===== src/rtl/tlp_cap_ctrl.sv =====
// tlp_cap_ctrl: capture sequencer for the TLP debug RAM on the TRN clock.
//
// Once armed, every accepted stream beat is recorded into a circular window of
// 2**ADDR_W entries. A trigger beat is chosen by a header match, immediately, or
// by force. After the trigger, post_cnt more beats are recorded and capture stops.
//
// Ports:
//   trn_clk, trn_rst_n      clock and asynchronous active-low reset
//   st_valid0 .. st_data0   stream input; a beat is accepted when valid & ready
//   arm, abort, force_trig  control pulses
//   trig_mode               0 = trigger on first beat, 1 = header match
//   trig_mask, trig_value   match on st_data0[31:0] of a SOP beat
//   post_cnt                beats recorded after the trigger beat
//   cap_wr_en/addr/data     registered RAM write port; data = {data, be, sop, eop}
//   cap_state, cap_done     0 idle, 1 armed, 2 post, 3 done; done flag
//   cap_wrapped             write pointer wrapped since the last arm
//   trig_addr               RAM address holding the trigger beat
module tlp_cap_ctrl #(
  parameter int unsigned ADDR_W = 12,
  parameter int unsigned DATA_W = 64,
  parameter int unsigned BE_W   = 8
) (
  input  logic                     trn_clk,
  input  logic                     trn_rst_n,
  input  logic                     st_valid0,
  input  logic                     st_ready0,
  input  logic                     st_sop0,
  input  logic                     st_eop0,
  input  logic [BE_W-1:0]          st_be0,
  input  logic [DATA_W-1:0]        st_data0,
  input  logic                     arm,
  input  logic                     abort,
  input  logic                     force_trig,
  input  logic                     trig_mode,
  input  logic [31:0]              trig_mask,
  input  logic [31:0]              trig_value,
  input  logic [ADDR_W-1:0]        post_cnt,
  output logic                     cap_wr_en,
  output logic [ADDR_W-1:0]        cap_wr_addr,
  output logic [DATA_W+BE_W+1:0]   cap_wr_data,
  output logic [1:0]               cap_state,
  output logic                     cap_done,
  output logic                     cap_wrapped,
  output logic [ADDR_W-1:0]        trig_addr
);

  typedef enum logic [1:0] {
    StIdle  = 2'd0,
    StArmed = 2'd1,
    StPost  = 2'd2,
    StDone  = 2'd3
  } state_e;

  state_e            state_q;
  logic [ADDR_W-1:0] ptr_q;
  logic [ADDR_W-1:0] remaining_q;
  logic              force_pend_q;

  logic beat;
  logic hdr_match;
  logic trig_hit;
  logic wr_now;

  assign beat      = st_valid0 & st_ready0;
  assign hdr_match = st_sop0 & (((st_data0[31:0] ^ trig_value) & trig_mask) == 32'h0);
  // A force pulse arriving together with a beat triggers on that same beat.
  assign trig_hit  = beat & (force_pend_q | force_trig | ~trig_mode | hdr_match);
  // abort suppresses the write of a beat accepted in the same cycle.
  assign wr_now    = beat & ~abort & ((state_q == StArmed) | (state_q == StPost));

  assign cap_state = state_q;
  assign cap_done  = (state_q == StDone);

  always_ff @(posedge trn_clk or negedge trn_rst_n) begin
    if (!trn_rst_n) begin
      state_q      <= StIdle;
      ptr_q        <= '0;
      remaining_q  <= '0;
      force_pend_q <= 1'b0;
      cap_wr_en    <= 1'b0;
      cap_wr_addr  <= '0;
      cap_wr_data  <= '0;
      cap_wrapped  <= 1'b0;
      trig_addr    <= '0;
    end else begin
      cap_wr_en <= wr_now;
      if (wr_now) begin
        cap_wr_addr <= ptr_q;
        cap_wr_data <= {st_data0, st_be0, st_sop0, st_eop0};
        ptr_q       <= ptr_q + ADDR_W'(1);
        if (&ptr_q) begin
          cap_wrapped <= 1'b1;
        end
      end

      if (force_trig) begin
        force_pend_q <= 1'b1;
      end

      if (abort) begin
        state_q      <= StIdle;
        force_pend_q <= 1'b0;
      end else begin
        unique case (state_q)
          StIdle, StDone: begin
            if (arm) begin
              state_q      <= StArmed;
              ptr_q        <= '0;
              cap_wrapped  <= 1'b0;
              trig_addr    <= '0;
              force_pend_q <= 1'b0;
            end
          end
          StArmed: begin
            if (trig_hit) begin
              trig_addr    <= ptr_q;
              force_pend_q <= 1'b0;
              if (post_cnt == '0) begin
                state_q <= StDone;
              end else begin
                state_q     <= StPost;
                remaining_q <= post_cnt;
              end
            end
          end
          StPost: begin
            if (beat) begin
              remaining_q <= remaining_q - ADDR_W'(1);
              if (remaining_q == ADDR_W'(1)) begin
                state_q <= StDone;
              end
            end
          end
          default: state_q <= StIdle;
        endcase
      end
    end
  end

endmodule


===== config.mk =====
export PLATFORM = asap7
export DESIGN_NAME = tlp_cap_ctrl
export DESIGN_NICKNAME = d
export VERILOG_FILES = /design/src/rtl/tlp_cap_ctrl.sv
export SDC_FILE = /design/constraint.sdc
export NUM_CORES = 1
export LEC_CHECK = 0
export ABC_AREA = 1
export BUFFER_PORTS_ARGS = -buffer_cell BUFx2_ASAP7_75t_R
export CAP_MARGIN = 40
export CORE_AREA = 1.5 1.5 13.9 19
export CORNER = WC
export DETAILED_ROUTE_END_ITERATION = 10
export DIE_AREA = 0 0 15.4 20.5
export PLACE_DENSITY_LB_ADDON = 0.3
export SKIP_LAST_GASP = 1
export SYNTH_ARGS = -nofsm -noshare
export SYNTH_HDL_FRONTEND = slang
export SYNTH_SLANG_ARGS = --single-unit

===== constraint.sdc =====
# times in ps, capacitances in fF
create_clock -name trn_clk -period 690 [get_ports trn_clk]
set_input_delay 103.5 -clock trn_clk [delete_from_list [all_inputs] [get_ports trn_clk]]
set_output_delay 103.5 -clock trn_clk [all_outputs]
set_load 0.5 [all_outputs]

Word level (Yosys, flattened, before mapping). Index checks and enable logic that the tools add are counted.

Add/subtract/negate cells: 2. Equality and inequality tests: 12. Mux-type cells: 28. Bitwise gates (word level): 13. Reductions and logical operators: 10.

Operators by type and width (count): 12-bit 2-to-1 mux (9); 12-bit case mux with 2 select lines (2); 32-bit AND (1); 32-bit zero test (1); 32-bit XOR (1); 12-bit by 1-bit adder with 12-bit output (second input constant) (1); 12-bit by 1-bit equality test with 1-bit output (second input constant) (1); 12-bit zero test (1); 12-bit AND reduction (1); 12-bit by 1-bit subtractor with 12-bit output (second input constant) (1); 1-bit 2-to-1 mux (10); 2-bit 2-to-1 mux (5); 3-bit inequality test (second input constant) (3); 2-bit inequality test (second input constant) (4); 4-bit AND reduction (2); 2-bit case mux with 3 select lines (1); 1-bit AND (5); 5-bit AND reduction (1); 2-bit equality test (second input constant) (2); 1-bit OR (4); 2-bit nonzero test (2); 3-bit by 2-bit inequality test with 1-bit output (second input constant) (1); 2-bit by 1-bit equality test with 1-bit output (second input constant) (1); 2-bit zero test (1); 3 further kinds (4).

Register bits: 127. Input bits: 158. Output and inout port bits: 103. Logic and storage cells: 74.

Longest topological paths before layout. Gate-level depths: netlist of the first run.

Depth after elaboration: 9. Mapped depth: 14. Mapped depth without buffers: 14.

Least setup slack after synthesis of the first run. No wires, ideal clock.

Kind: reg-to-reg. Start: reg state_q[1] (netlist: cap_state[1]). End: reg ptr_q[11]. Data arrival time: 546.5 ps. Setup slack: 107.5 ps. Stages on the path, launching flop included: 14. Buffers on the path: 0. Period minus slack after synthesis: 582.5 ps. Path through: DFFASRHQNx1 -> NAND2x2 -> NAND2x1 -> NAND2x2 -> NOR2x2 -> NAND2x2 -> NOR2x1 -> AND3x2 -> NAND2x2 -> NOR2x2 -> AND2x2 -> NAND2x2 -> INVx2 -> NOR2x2.

Longest elaborated chain between the ends: 7. Elaborated cells on any way between the ends: 11. Classes of those cells: eq/ne: 3; mux: 4; bitwise: 2; reduce/logical: 2.

Ends and longest elaborated chain: start, declared (RTL line 54) `state_e state_q;`; start signal, assigned (RTL line 76) `state_q <= StIdle;`; start signal, assigned (RTL line 101) `state_q <= StIdle;`; start signal, assigned (RTL line 107) `state_q <= StArmed;`; 2-bit by 1-bit equality test with 1-bit output / 2-bit equality test (equally long branches) (RTL line 69) `assign wr_now = beat & ~abort & ((state_q == StArmed) | (state_q == StPost));`; 1-bit OR (RTL line 69); 1-bit AND (RTL line 69); 12-bit 2-to-1 mux (RTL line 87) `if (wr_now) begin`; 12-bit 2-to-1 mux (RTL line 106) `if (arm) begin`; 12-bit 2-to-1 mux (RTL line 104) `unique case (state_q)`; 12-bit 2-to-1 mux (*) (RTL line 100) `if (abort) begin`; end signal, assigned (RTL line 90) `ptr_q <= ptr_q + ADDR_W'(1);`; end, declared (RTL line 55) `logic [ADDR_W-1:0] ptr_q;`.

Every way passes the cells marked *; elsewhere a longest branch is shown, timed or not. A chain may end at the register's enable or synchronous reset.

Worst setup path after layout of the first run. Same ends and word-level chain as after synthesis.

==> results of run 1 <==
-- Yosys cell counts (all sizes together) --
library cell  number
BUF               28
OR2                2
NAND3              5
AOI21             13
AND3              13
INV              169
OR4                1
XNOR2              2
NOR2             154
TIEHI              1
AOI22              2
DFFASRHQN        127
XOR2               8
OA21              12
AND2              24
OAI21             65
AO22               2
OAI22              4
AND4               5
OR3                2
NOR3               3
NAND2             64
AO21             106
-- flip-flops by register name, summed over array words and instances, names as in the netlist --
signal and count:
cap_wr_addr 12, cap_wrapped 1, cap_wr_en 1, cap_wr_data 74, ptr_q 12, force_pend_q 1, trig_addr 12, cap_state 2
remaining_q 12
-- metal layers --
layer | routed length, um | global-route usage [%] | vias to the layer above
M5 | 189 | 4.567 | 0
M4 | 321 | 5.941 | 163
M6 | 0 | 0 | 0
M1 | - | - | 3147
M3 | 1118 | 18.58 | 500
M2 | 781 | 16.77 | 4141
M7 | 0 | 0 | -
-- area by class of cell --
class / count / area [sq um]
tie: 127 / 5.555
clock inverter: 3 / 0.2187
fill: 1215 / 76.12
clock buffer: 27 / 4.928
inverter: 169 / 7.480
timing repair buffer: 273 / 20.08
sequential: 127 / 48.14
tap: 128 / 3.732
multi-input combinational: 487 / 47.43
-- how the worst min path moves through the flow --
stage                                     from                           to  slack [ps]  cells past startpoint
global route                      st_data0[46]  cap_wr_data[56]$_DFFE_PN0P_        0.08                      2
global placement    cap_wr_addr[0]$_DFFE_PN0P_   cap_wr_addr[0]$_DFFE_PN0P_          83                      1
finish                                 st_eop0   cap_wr_data[0]$_DFFE_PN0P_           9                      2
CTS                               st_data0[46]  cap_wr_data[56]$_DFFE_PN0P_           5                      2
detailed placement  cap_wr_addr[0]$_DFFE_PN0P_   cap_wr_addr[0]$_DFFE_PN0P_          83                      1
floorplan                            trn_rst_n     cap_state[0]$_DFFE_PN0P_          75                      0
-- per-stage QoR --
stage	instance area [sq um]	total power [mW]	hold WS [ps]	setup WS (ps)
floorplan	110.6	0.5050	75.25	107.5
global placement	132.2	0.6150	83.34	123.9
detailed placement	132.2	0.6180	83.44	110.6
CTS	137.3	0.7991	4.690	105.0
global route	137.6	0.8258	0.07591	81.35
finish	137.6	0.7934	8.513	105.2
-- worst reg2reg max path: stages (launching register included) --
cell and delay, ps:
DFFASRHQNx1_ASAP7_75t_R 124, INVx3_ASAP7_75t_R 28, NAND2x2_ASAP7_75t_R 21, NAND2x1_ASAP7_75t_R 31, NAND2x2_ASAP7_75t_R 30, NOR2x2_ASAP7_75t_R 35
NAND2x2_ASAP7_75t_R 34, NOR2x1_ASAP7_75t_R 35, AND3x2_ASAP7_75t_R 44, NAND2x2_ASAP7_75t_R 32, NOR2x2_ASAP7_75t_R 37, AND2x2_ASAP7_75t_R 46
NAND2x2_ASAP7_75t_R 22, INVx2_ASAP7_75t_R 18, NOR2x2_ASAP7_75t_R 15
-- repair_timing --
| item | CTS | global route |
|---|---|---|
| hold endpoints to repair | 0 | 4 |
| setup endpoints to repair | 0 | 0 |
| hold buffers | 0 | 3 |
-- layout by cell type (no fill, tap or decap), types with 5 or more instances in the layout --
master | synthesis | layout
AND2x2_ASAP7_75t_R | 24 | 24
AND3x1_ASAP7_75t_R | 12 | 12
AND4x1_ASAP7_75t_R | 5 | 5
AO21x1_ASAP7_75t_R | 106 | 106
AOI21x1_ASAP7_75t_R | 13 | 13
BUFx10_ASAP7_75t_R | 0 | 20
BUFx2_ASAP7_75t_R | 28 | 272
DFFASRHQNx1_ASAP7_75t_R | 127 | 127
INVx1_ASAP7_75t_R | 166 | 166
NAND2x1_ASAP7_75t_R | 58 | 58
NAND2x2_ASAP7_75t_R | 6 | 6
NAND3x1_ASAP7_75t_R | 5 | 5
NOR2x1_ASAP7_75t_R | 151 | 151
OA21x2_ASAP7_75t_R | 12 | 12
OAI21x1_ASAP7_75t_R | 65 | 65
TIEHIx1_ASAP7_75t_R | 1 | 127
XOR2x2_ASAP7_75t_R | 8 | 8
-- logic make-up after synthesis --
kind of cell	share of synthesized area [%]
and+or+nand+nor	23.87
xor gates and xnor gates	1.525
buffers and inverters	9.056
AOI/OAI and AO/OA	19.72
other	0.04160
DFF	45.79
-- where the power goes --
part	internal [mW]	switching, mW	leakage (nW)
sequential	0.253	0.0523	283
clock	0.115	0.0645	102
combinational	0.164	0.144	899
==> results.md, run 1 <==
- The flow ran to the end, and the final reports show no timing, DRC or antenna violations.
- The sequential-to-total area share from yosys stat is 45.79%.
- The routed layout has 7,951 vias.
- Counting stages on the worst path, the most repeated cell is NAND2x2_ASAP7_75t_R.
- The mapped netlist covers ~110 sq um.
- For the pin with the worst max-slew slack, the measured transition is 313.5 ps.
- Along the worst path, the maximum fanout reaches 7.
- The H-tree generated during clock tree synthesis spans 4 levels.
- The slack of the worst reg-to-reg path is 105 ps.
- In this run the static leakage power is roughly 1300 nW.
- At the end of the flow, the number of nets in the layout was 1,360.
- The final critical path takes up a little over four fifths of the cycle.
- Once the floorplan was initialized, standard cells occupied 49.20% of the core.
- The required arrival time at the worst endpoint is 780 ps.
- The worst setup path is captured at a flip-flop.
- In the global route stage, overall resource usage came out at 9.295%.
- The number of nets with antenna violations after detailed routing is 0.
- After detailed routing, the number of vias per cell comes to approximately 5.9.
- The critical path goes through INVx3 -> NAND2x2 -> NAND2x1 -> NAND2x2 -> NOR2x2 -> NAND2x2 -> NOR2x1 -> AND3x2 -> NAND2x2 -> NOR2x2 -> AND2x2 -> NAND2x2 -> INVx2 -> NOR2x2.
- The number of global-route vias before repair is around 7,700.
- The power per unit of standard cell area is 5768 mW/mm^2.
- Summed over its instances, the top area cell type makes up 45.79% of the synthesized netlist area.
- The largest individual stage delay along the critical path comes from the cell DFFASRHQNx1_ASAP7_75t_R.
- In this run the worst setup path begins at cap_state[1]$_DFFE_PN0P_.
- Following the worst setup path forward leads to its endpoint at ptr_q[11]$_DFF_PN0_.
- For this run the aggregate overflow at the end of global routing stands at 0.
- The layout overhead on the synthesized area is 30.84%.
- The detailed placer's ending HPWL is roughly 1900 um.
- Post-CTS repair changed the size of 0 cells.
- During I/O placement, the number of pins put on the boundary was 261.
- Once the clock tree was built, the setup fixing pass inserted 0 buffers.
- The final-report hold violation count is 0.
- The first-pass detailed-route iteration total is 4.
- The largest net degree at the start of global routing is 79.
- The worst supply voltage drop on vdd is ~1900 uV.
- In the synthesized netlist, the number of instances is 812.
- Setup repair after global routing left no endpoint under its margin.
- The number of buffers inserted during clock tree synthesis is 17.
- The number of max-cap violations is 0.
- Once layout is complete, the utilization of the core stands at 64.38%.
- Setup violations remaining at the end of the flow were counted as 0.
- The total length of routed wires is 2410 um.
- Broken down by cell family, the worst path's largest delay share belongs to simple AND/OR/NAND/NOR gates.
- The final routed DRC violation total is 0.
- Routability-driven placement finished with a final weighted congestion of between 0.5 and 0.6.
- The type of origin of the critical path is a flip-flop.
- At the worst endpoint, the arrival time is 675 ps.
- The later pin in the worst-skew pair is clocked with a latency of 125 ps.
- The routed design could run at a clock period as short as 584.8 ps.
- Dividing the detail-routed wire length by the instance count gives 1.797 um.
- The fmax is between 1500 and 2000 MHz.
- The max-slew violation count was 0.
- During placement, the flow inserted port buffers numbering 260.
- The library cell occupying the most area in the post-synthesis netlist is DFFASRHQNx1_ASAP7_75t_R.
- The startpoint of the worst register-to-register path is cap_state[1]$_DFFE_PN0P_.
- The floorplan step set the die width to 15.40 um.
- The root buffer cell is BUFx4_ASAP7_75t_R.
- Clock-pin slew was measured on the worst setup and hold paths at around 21 ps.
- The worst register-to-register path ends at ptr_q[11]$_DFF_PN0_.
- The die height is 20.50 um.
- For this run, the number of Yosys warnings is 1.
- The mean instance size in the synthesized netlist is 0.1295 sq um.
- The class of the most critical hold timing path is in -> reg.
- The clock passes through at most 2 buffers.
- The initialized floorplan defines 64 standard-cell rows.
- The total number of clock tree sinks is 127.
- In the post-synthesis netlist, the biggest area contributors are DFFASRHQNx1_ASAP7_75t_R, NOR2x1_ASAP7_75t_R, AO21x1_ASAP7_75t_R, OAI21x1_ASAP7_75t_R, INVx1_ASAP7_75t_R.
- In this run, synthesis produced a sequential element count of 127.
- The floorplan step defined a core boundary enclosing 213.7 sq um.
- The aggregate negative setup slack is 0 ps.
- Counting buffers and inverters, the worst setup path is 14 cells deep.
- The area of the die is 315.7 sq um.
- The worst register-to-register path has a depth of 14.
- The maximum cell stage delay along the critical path is 124 ps.
- The worst pin sits at a relative slew slack of 2.031%.
- The critical path class is reg -> reg.
- The post-route netlist has 30.01% of its cells at a drive strength greater than 1.
- The violation count after the first detailed-routing iteration is 196.
- The wire length of the first global-routing pass is 3760 um.
- The worst clock skew is roughly 8.6 ps.
- The non-filler instance count after layout is between 1,000 and 1,500.
- The cell count after placement is between 1,000 and 1,500.
- The clock tree from TritonCTS is built.
- The number of buffers and inverters on the critical path is 2.
- The number of different library cells in the post-synthesis netlist is 29.
- The number of diodes added for antenna fixing is 0.
Power figures use the tool's default switching activity.
==> run 2: changes to the inputs <==
--- a/config.mk
+++ b/config.mk
@@ -8,10 +8,10 @@
 export ABC_AREA = 1
 export BUFFER_PORTS_ARGS = -buffer_cell BUFx2_ASAP7_75t_R
 export CAP_MARGIN = 40
-export CORE_AREA = 1.5 1.5 13.9 19
+export CORE_AREA = 1.5 1.5 14.2 19.4
 export CORNER = WC
 export DETAILED_ROUTE_END_ITERATION = 10
-export DIE_AREA = 0 0 15.4 20.5
+export DIE_AREA = 0 0 15.7 20.9
 export PLACE_DENSITY_LB_ADDON = 0.3
 export SKIP_LAST_GASP = 1
 export SYNTH_ARGS = -nofsm -noshare
==> constraint.sdc (replaced) <==
# times in ps, capacitances in fF
create_clock -name trn_clk -period 510 [get_ports trn_clk]
set_input_delay 76.5 -clock trn_clk [delete_from_list [all_inputs] [get_ports trn_clk]]
set_output_delay 76.5 -clock trn_clk [all_outputs]
set_load 0.5 [all_outputs]
==> results.md, run 2 (same netlist as run 1, synthesis figures left out) <==
- The run finished with clean final reports.
- The weighted congestion at the end of routability-driven global placement came to 0.5758 (+1.0%).
- Compared with the post-synthesis result, the final layout area differs by 39.40%.
- The via density per instance came to 5.802 (-2.2%).
- The area taken by flip-flops and latches is 48.14 sq um (unchanged).
- The final layout net count is 1,467 (+7.9%).
- Leaving out fill and tap cells, the most frequent cell in the layout is BUFx2_ASAP7_75t_R.
- The first-pass detailed-route iteration total is 3 (-1).
- The placeable core region is 221.8 sq um (+3.8%).
- The number of rows created at floorplan came to 65 (+1.6%).
- The final period demand of the worst path is 509.2 ps (-75.52 ps).
- The instance area at placement came to 134.0 sq um (+1.4%).
- The area taken by multi-input logic gates is 47.71 sq um (+0.58%).
- STA classifies the critical path startpoint as a flip-flop.
- The number of global-route vias before repair is 8,219 (+6.9%).
- The worst supply voltage drop on vdd is 2561 uV (+36%).
- More flip-flops sit in one register than any other, and that register is cap_wr_data.
- The die height was 20.90 um (+2.0%).
- The startpoint of the worst hold path is st_be0[0].
- The final routed DRC violation total is 0 (unchanged).
- The startpoint identified for the worst register-to-register timing path is cap_state[1]$_DFFE_PN0P_.
- The fmax is 1964 MHz (+15%).
- The total number of vias is 8,418 (+5.9%).
- The area of all placed cells without fillers was 146.6 sq um (+6.5%).
- The H-tree level count came to 4 (unchanged).
- The total length of routed wires is 2546 um (+5.6%).
- The max-slew violation count was 0 (unchanged).
- The number of diodes added for antenna fixing is 0 (unchanged).
- The number of endpoints failing setup at the final stage is 0 (unchanged).
- The largest net degree at the start of global routing came to 71 (-10%).
- The number of nets with antenna violations after detailed routing is 0 (unchanged).
- The quantity of I/O buffers inserted on ports came to 260 (unchanged).
- The signal arrival time at the worst endpoint is 600 ps (-75 ps).
- The power per unit of standard cell area was 7551 mW/mm^2 (+31%).
- The number of buffers inserted during clock tree synthesis is 17 (unchanged).
- The register clock-pin slew on the reported worst setup and hold paths is 22 ps (about the same).
- The fraction of layout instances using a drive strength above 1 is 35.88% (+5.9 points).
- The wire length of the first global-routing pass is 3996 um (+6.3%).
- The final standard cell utilization of the core is 66.09% (+1.7 points).
- The largest fanout on the critical path was 6 (-1).
- The number of top-level pins is 261 (unchanged).
- The launch point of the critical path is cap_state[1]$_DFFE_PN0P_.
- Setup repair after global routing could not meet its margin everywhere.
- The min-delay analysis places its worst path in the category in -> reg.
- The worst setup path is captured at a flip-flop.
- The required arrival time at the worst endpoint is 601 ps (-179 ps).
- The worst clock skew is 7.778 ps (-0.8315 ps).
- In the layout the commonest cells are BUFx2_ASAP7_75t_R, INVx1_ASAP7_75t_R, NOR2x1_ASAP7_75t_R, DFFASRHQNx1_ASAP7_75t_R, TIEHIx1_ASAP7_75t_R.
- The final routed wire length divided by cell count is 1.755 um (-2.4%).
- The normalized max-slew margin was 32.99% (+31 points).
- The transition at the pin with the smallest max-transition slack is 214.4 ps (-99.07 ps).
- The effective utilization at floorplan is 47.41% (-1.8 points).
- The aggregate negative setup slack was 0 ps (unchanged).
- The final-report hold violation count is 0 (unchanged).
- The number of buffers on the longest clock path is 2 (unchanged).
- The overall power of the completed layout was 1.107 mW (+39%).
- The area of the die was 328.1 sq um (+3.9%).
- Clock tree synthesis selected as its root buffer the cell BUFx4_ASAP7_75t_R.
- The worst-skew pair later-pin latency is 124 ps (about the same).
- The flip-flop count of the largest register after layout is 74 (unchanged).
- The violation count after the first detailed-routing iteration is 155 (-21%).
- The detailed placer's ending HPWL is 2009 um (+3.4%).
- The number of max-cap violations was 0 (unchanged).
- The die boundary width is 15.70 um (+1.9%).
- The overflow left after global routing is 0 (unchanged).
- TritonCTS built the clock tree.
- The number of filler instances in the final layout was 1,221 (+0.49%).
- The post-route clock period utilization was 99.85% (+15 points).
- The leakage power figure was 1434 nW (+12%).
- The total number of clock tree sinks is 127 (unchanged).
- The critical path class is reg -> reg.
- The final hold slack is 8.550 ps (+0.03701 ps).
- The all-layer global routing usage is 9.492% (+0.20 points).
[run 2: changes by cell type in the layout (fill, tap and decap cells not counted), sizes merged]
cell	before	now
BUF	300	405
INV	172	175
[run 2: cell type report]
cell class / count / area share, %
tap: 130 / 2.587
clock buffer: 25 / 3.303
sequential: 127 / 32.85
tie: 127 / 3.790
inverter: 169 / 5.103
clock inverter: 6 / 0.3382
timing repair buffer: 380 / 19.48
multi-input combinational: 487 / 32.55
[run 2: per-stage QoR]
| stage | std cells | worst slack (ps) |
|---|---|---|
| after floorplan | 938 | -59.41 |
| after global placement | 1325 | -0.9531 |
| after detailed placement | 1325 | -8.943 |
| after CTS | 1439 | -3.548 |
| after global routing | 1451 | -19.12 |
| final | 1451 | 0.7627 |
[run 2: timing repair]
action                     CTS  global route
hold endpoints to repair   135             9
setup buffers                2             6
pin swaps                    1             3
hold buffers                81             6
setup endpoints to repair   36            76
gates resized for setup      1             6
[run 2: report_power, final]
group          switching (mW)  internal, mW
logic                   0.203         0.239
registers              0.0708         0.342
clock network          0.0935         0.157
[run 2: critical path, cell delays in order (launching register included)]
cell	delay (ps)
DFFASRHQNx1_ASAP7_75t_R	115
INVx3_ASAP7_75t_R	26
NAND2x2_ASAP7_75t_R	25
NAND2x2_ASAP7_75t_R	23
NAND2x2_ASAP7_75t_R	23
NOR2x2_ASAP7_75t_R	24
NAND2x2_ASAP7_75t_R	26
NOR2x2_ASAP7_75t_R	19
AND3x4_ASAP7_75t_R	45
NAND2x2_ASAP7_75t_R	27
NOR2x2_ASAP7_75t_R	31
AND2x4_ASAP7_75t_R	37
NAND2x2_ASAP7_75t_R	19
INVx2_ASAP7_75t_R	17
NOR2x2_ASAP7_75t_R	15
[run 2: path summary, 6_finish.rpt]
kind                                                to  slack [ps]  cells after the start
max                                ptr_q[11]$_DFF_PN0_         0.8                     14
min                         cap_wr_data[2]$_DFFE_PN0P_           9                      3
max reg2reg                        ptr_q[11]$_DFF_PN0_         0.8                     14
min reg2reg                 cap_wr_addr[0]$_DFFE_PN0P_          83                      1
max in group asynchronous  cap_wr_data[69]$_DFFE_PN0P_         333                      4
min in group asynchronous  cap_wr_data[29]$_DFFE_PN0P_          21                      3
[run 2: layer usage]
layer	vias up	GRT usage, %	routed length, um
M6	0	0	0
M7	-	0	0
M5	0	3.925	156
M2	4397	17.55	814
M3	502	19.72	1265
M1	3362	-	-
M4	157	5.302	310
==> run 3: changes to the inputs <==
--- a/config.mk
+++ b/config.mk
@@ -5,13 +5,12 @@
 export SDC_FILE = /design/constraint.sdc
 export NUM_CORES = 1
 export LEC_CHECK = 0
-export ABC_AREA = 1
 export BUFFER_PORTS_ARGS = -buffer_cell BUFx2_ASAP7_75t_R
 export CAP_MARGIN = 40
-export CORE_AREA = 1.5 1.5 14.2 19.4
+export CORE_AREA = 1.5 1.5 13.8 18.9
 export CORNER = WC
 export DETAILED_ROUTE_END_ITERATION = 10
-export DIE_AREA = 0 0 15.7 20.9
+export DIE_AREA = 0 0 15.3 20.4
 export PLACE_DENSITY_LB_ADDON = 0.3
 export SKIP_LAST_GASP = 1
 export SYNTH_ARGS = -nofsm -noshare
==> results.md, run 3 <==
- The total length of routed wires is 2454 um (-3.6%).
- The worst supply voltage drop on vdd is 2424 uV (-5.4%).
- The area of the mapped netlist is 97.53 sq um (-7.2%).
- The number of setup buffers added after CTS was 0 (-2).
- The number of global-route vias before repair was 7,260 (-12%).
- The mean instance size in the synthesized netlist is 0.1445 sq um (+12%).
- The worst-skew pair later-pin latency is 124 ps (about the same).
- The final routed DRC violation total is 0 (unchanged).
- The transition at the pin with the smallest max-transition slack is 248.5 ps (+34.03 ps).
- The library cell occupying the most area in the post-synthesis netlist is DFFASRHQNx1_ASAP7_75t_R.
- The final-report hold violation count came to 0 (unchanged).
- Relative to the synthesized area, the layout overhead comes to 36.48%.
- Among all flip-flop cells after synthesis, the most frequent one is DFFASRHQNx1_ASAP7_75t_R.
- After synthesis, the most frequently instantiated cells are DFFASRHQNx1_ASAP7_75t_R, INVx1_ASAP7_75t_R, AO21x1_ASAP7_75t_R.
- The die boundary width was 15.30 um (-2.5%).
- The overflow left after global routing came to 0 (unchanged).
- The final period demand of the worst path is 510.5 ps (+1.291 ps).
- The non-filler instance count after layout was 1,237 (-15%).
- The required arrival time at the worst endpoint is 598 ps (-3 ps).
- The power per unit of standard cell area came to 6232 mW/mm^2 (-17%).
- The weighted congestion at the end of routability-driven global placement is 0.5471 (-5.0%).
- The number of warning messages in the yosys log came to 1 (unchanged).
- The number of rows created at floorplan is 64 (-1.5%).
- The total number of vias is 7,634 (-9.3%).
- The library cell used most frequently in the layout, excluding fill and tap cells, is BUFx2_ASAP7_75t_R.
- The placeable core region is 211.8 sq um (-4.5%).
- The number of endpoints failing setup at the final stage is 2 (+2).
- The class of the most critical hold timing path is in -> async.
- The register clock-pin slew on the reported worst setup and hold paths was 22 ps (about the same).
- The final hold slack was 6.330 ps (-2.220 ps).
- The number of filler instances in the final layout is 1,151 (-5.7%).
- The largest fanout on the critical path came to 3 (-3).
- The share of total power in the clock network is 30.1% (+7.4 points).
- The checks that failed: setup timing.
- The area taken by flip-flops and latches is 48.14 sq um (unchanged).
- The via density per instance is 6.171 (+6.4%).
- The logic gate share of total power was 31.4% (-8.6 points).
- Setup repair after global routing could not meet its margin everywhere.
- The all-layer global routing usage is 9.591% (+0.098 points).
- The number of different library cells in the post-synthesis netlist came to 30 (+3.4%).
- The flip-flop count of the largest register after layout is 74 (unchanged).
- The normalized max-slew margin came to 22.36% (-11 points).
- Ranked by total cell area, the synthesized netlist is headed by DFFASRHQNx1_ASAP7_75t_R, AO21x1_ASAP7_75t_R, AND2x2_ASAP7_75t_R, XOR2x2_ASAP7_75t_R, INVx1_ASAP7_75t_R.
- The wire length of the first global-routing pass is 3720 um (-6.9%).
- The cell count after placement is 1,199 (-9.5%).
- The most common cell in the netlist is DFFASRHQNx1_ASAP7_75t_R.
- The number of nets with antenna violations after detailed routing is 0 (unchanged).
- The placement-stage worst setup slack was -25.50 ps (-16.56 ps).
- The number of top-level pins is 261 (unchanged).
- The fraction of layout instances using a drive strength above 1 was 46.53% (+11 points).
- The overall power of the completed layout was 829.5 uW (-25%).
- The die height is 20.40 um (-2.4%).
- The fmax is 1959 MHz (-0.25%).
- The worst clock skew came to 6.860 ps (-0.9177 ps).
- The violation count after the first detailed-routing iteration is 134 (-14%).
- The area of the die was 312.1 sq um (-4.9%).
- The quantity of I/O buffers inserted on ports is 260 (unchanged).
- The post-route clock period utilization is 100.1% (+0.25 points).
- The flow ran to the end, but the final reports show violations.
- The largest net degree at the start of global routing is 77 (+8.5%).
- The signal arrival time at the worst endpoint is 598 ps (-2 ps).
- The number of max-cap violations is 0 (unchanged).
- The library cells used most frequently in the layout, excluding fill and tap cells, are BUFx2_ASAP7_75t_R, DFFASRHQNx1_ASAP7_75t_R, TIEHIx1_ASAP7_75t_R, INVx1_ASAP7_75t_R, AO21x1_ASAP7_75t_R.
- The worst setup path is captured at a flip-flop.
- The worst setup path is launched from a flip-flop.
- The cell-internal power came to 597.4 uW (-19%).
- The number of cells produced by synthesis is 675 (-17%).
- By startpoint and endpoint, the worst setup path is classified as reg -> reg.
- The effective utilization at floorplan is 46.04% (-1.4 points).
- The sequential-to-total area share from yosys stat came to 49.36% (+3.6 points).
- The final routed wire length divided by cell count was 1.984 um (+13%).
- cap_wr_data holds more flip-flops than any other register.
- The sequential group share of total power is 38.4% (+1.1 points).
- The final layout net count is 1,257 (-14%).
- The number of buffers inserted during clock tree synthesis was 17 (unchanged).
- The final critical-path setup slack was -0.5285 ps (-1.291 ps).
- The root buffer cell chosen for the clock tree is BUFx4_ASAP7_75t_R.
- The post-synthesis async set-or-reset flop share came to 100.0% (unchanged).
- The number of register bits inferred by synthesis came to 127 (unchanged).
- The share of the synthesized area in the top cell type is 49.36% (+3.6 points).
- The number of buffers on the longest clock path is 2 (unchanged).
- TritonCTS built the clock tree.
- The area taken by multi-input logic gates is 42.03 sq um (-12%).
- The detailed placer's ending HPWL is 1955 um (-2.7%).
- The total number of clock tree sinks was 127 (unchanged).
- The final standard cell utilization of the core is 62.84% (-3.3 points).
- The first-pass detailed-route iteration total was 4 (+1).
- The H-tree level count is 4 (unchanged).
- The fraction of power spent switching nets is 27.82% (-5.4 points).
- The leakage power figure came to 1366 nW (-4.7%).
- The max-slew violation count was 0 (unchanged).
- The number of diodes added for antenna fixing came to 0 (unchanged).
- The switching power total came to 230.8 uW (-37%).
## run 3: cell families (layout without fill, tap and decap cells)
kind of cell,Yosys count,count (layout),share of synthesized area [%]
and+or+nand+nor,183,183,16.74
AOI/OAI and AO/OA,180,180,20.09
buffers and inverters,146,454,7.490
DFF,127,127,49.36
xor gates and xnor gates,38,38,6.264
other,1,127,0.04485
## run 3: path summary, 6_finish.rpt
kind | slack [ps] | end | start | cells after the start
min | 6 | cap_wr_data[60]$_DFFE_PN0P_ | trn_rst_n | 2
max reg2reg | -0.5 | cap_wrapped$_DFF_PN0_ | cap_state[1]$_DFFE_PN0P_ | 7
max in group asynchronous | 322 | ptr_q[3]$_DFF_PN0_ | trn_rst_n | 3
min in group trn_clk | 7 | cap_wr_data[55]$_DFFE_PN0P_ | st_data0[45] | 3
max | -0.5 | cap_wrapped$_DFF_PN0_ | cap_state[1]$_DFFE_PN0P_ | 7
min reg2reg | 82 | trig_addr[7]$_DFFE_PN0P_ | trig_addr[7]$_DFFE_PN0P_ | 1
## run 3: layer usage
| layer | vias to the layer above | global-route usage (%) | wire (um) | part of all wire [%] |
|---|---|---|---|---|
| M1 | 2894 | - | - | - |
| M2 | 4035 | 18.45 | 780 | 32 |
| M3 | 526 | 18.93 | 1162 | 47 |
| M4 | 177 | 5.223 | 292 | 12 |
| M5 | 2 | 4.815 | 218 | 8.9 |
| M6 | 0 | 0 | 0 | 0 |
| M7 | - | 0 | 0 | 0 |
## run 3: per-stage QoR
stage               area (sq um)  setup TNS (ps)
CTS                        132.7               0
global placement           127.1          -173.9
finish                     133.1         -0.6792
global route               133.1          -21.27
detailed placement         127.1          -226.1
floorplan                  103.0          -115.5
## run 3: power groups by stage
stage	combinational [mW]	sequential [mW]	clock, mW
floorplan	0.150	0.320	0
global placement	0.260	0.321	0
detailed placement	0.262	0.323	0
CTS	0.264	0.319	0.253
global route	0.278	0.322	0.261
finish	0.261	0.319	0.250
## run 3: timing repair
action | CTS | global route
hold buffers | 3 | 6
gates resized for setup | 0 | 0
endpoints found under the hold margin | 29 | 6
setup endpoints to repair | 0 | 3
## run 3: layout make-up
class                           instances  area share (%)
Tie cell                              127           4.174
Inverter                              116           3.845
Multi-Input combinational cell        401           31.58
Clock inverter                          2          0.1205
Tap cell                              128           2.804
Sequential cell                       127           36.17
Clock buffer                           27           3.878
Timing Repair Buffer                  309           17.43
## run 3: worst max-delay path, cell delays in order (launching register included)
cell	delay, ps
DFFASRHQNx1_ASAP7_75t_R	104
XNOR2x1_ASAP7_75t_R	42
OR5x1_ASAP7_75t_R	69
OR5x1_ASAP7_75t_R	79
OR3x1_ASAP7_75t_R	53
OR3x1_ASAP7_75t_R	59
OR2x2_ASAP7_75t_R	45
AOI22x1_ASAP7_75t_R	23
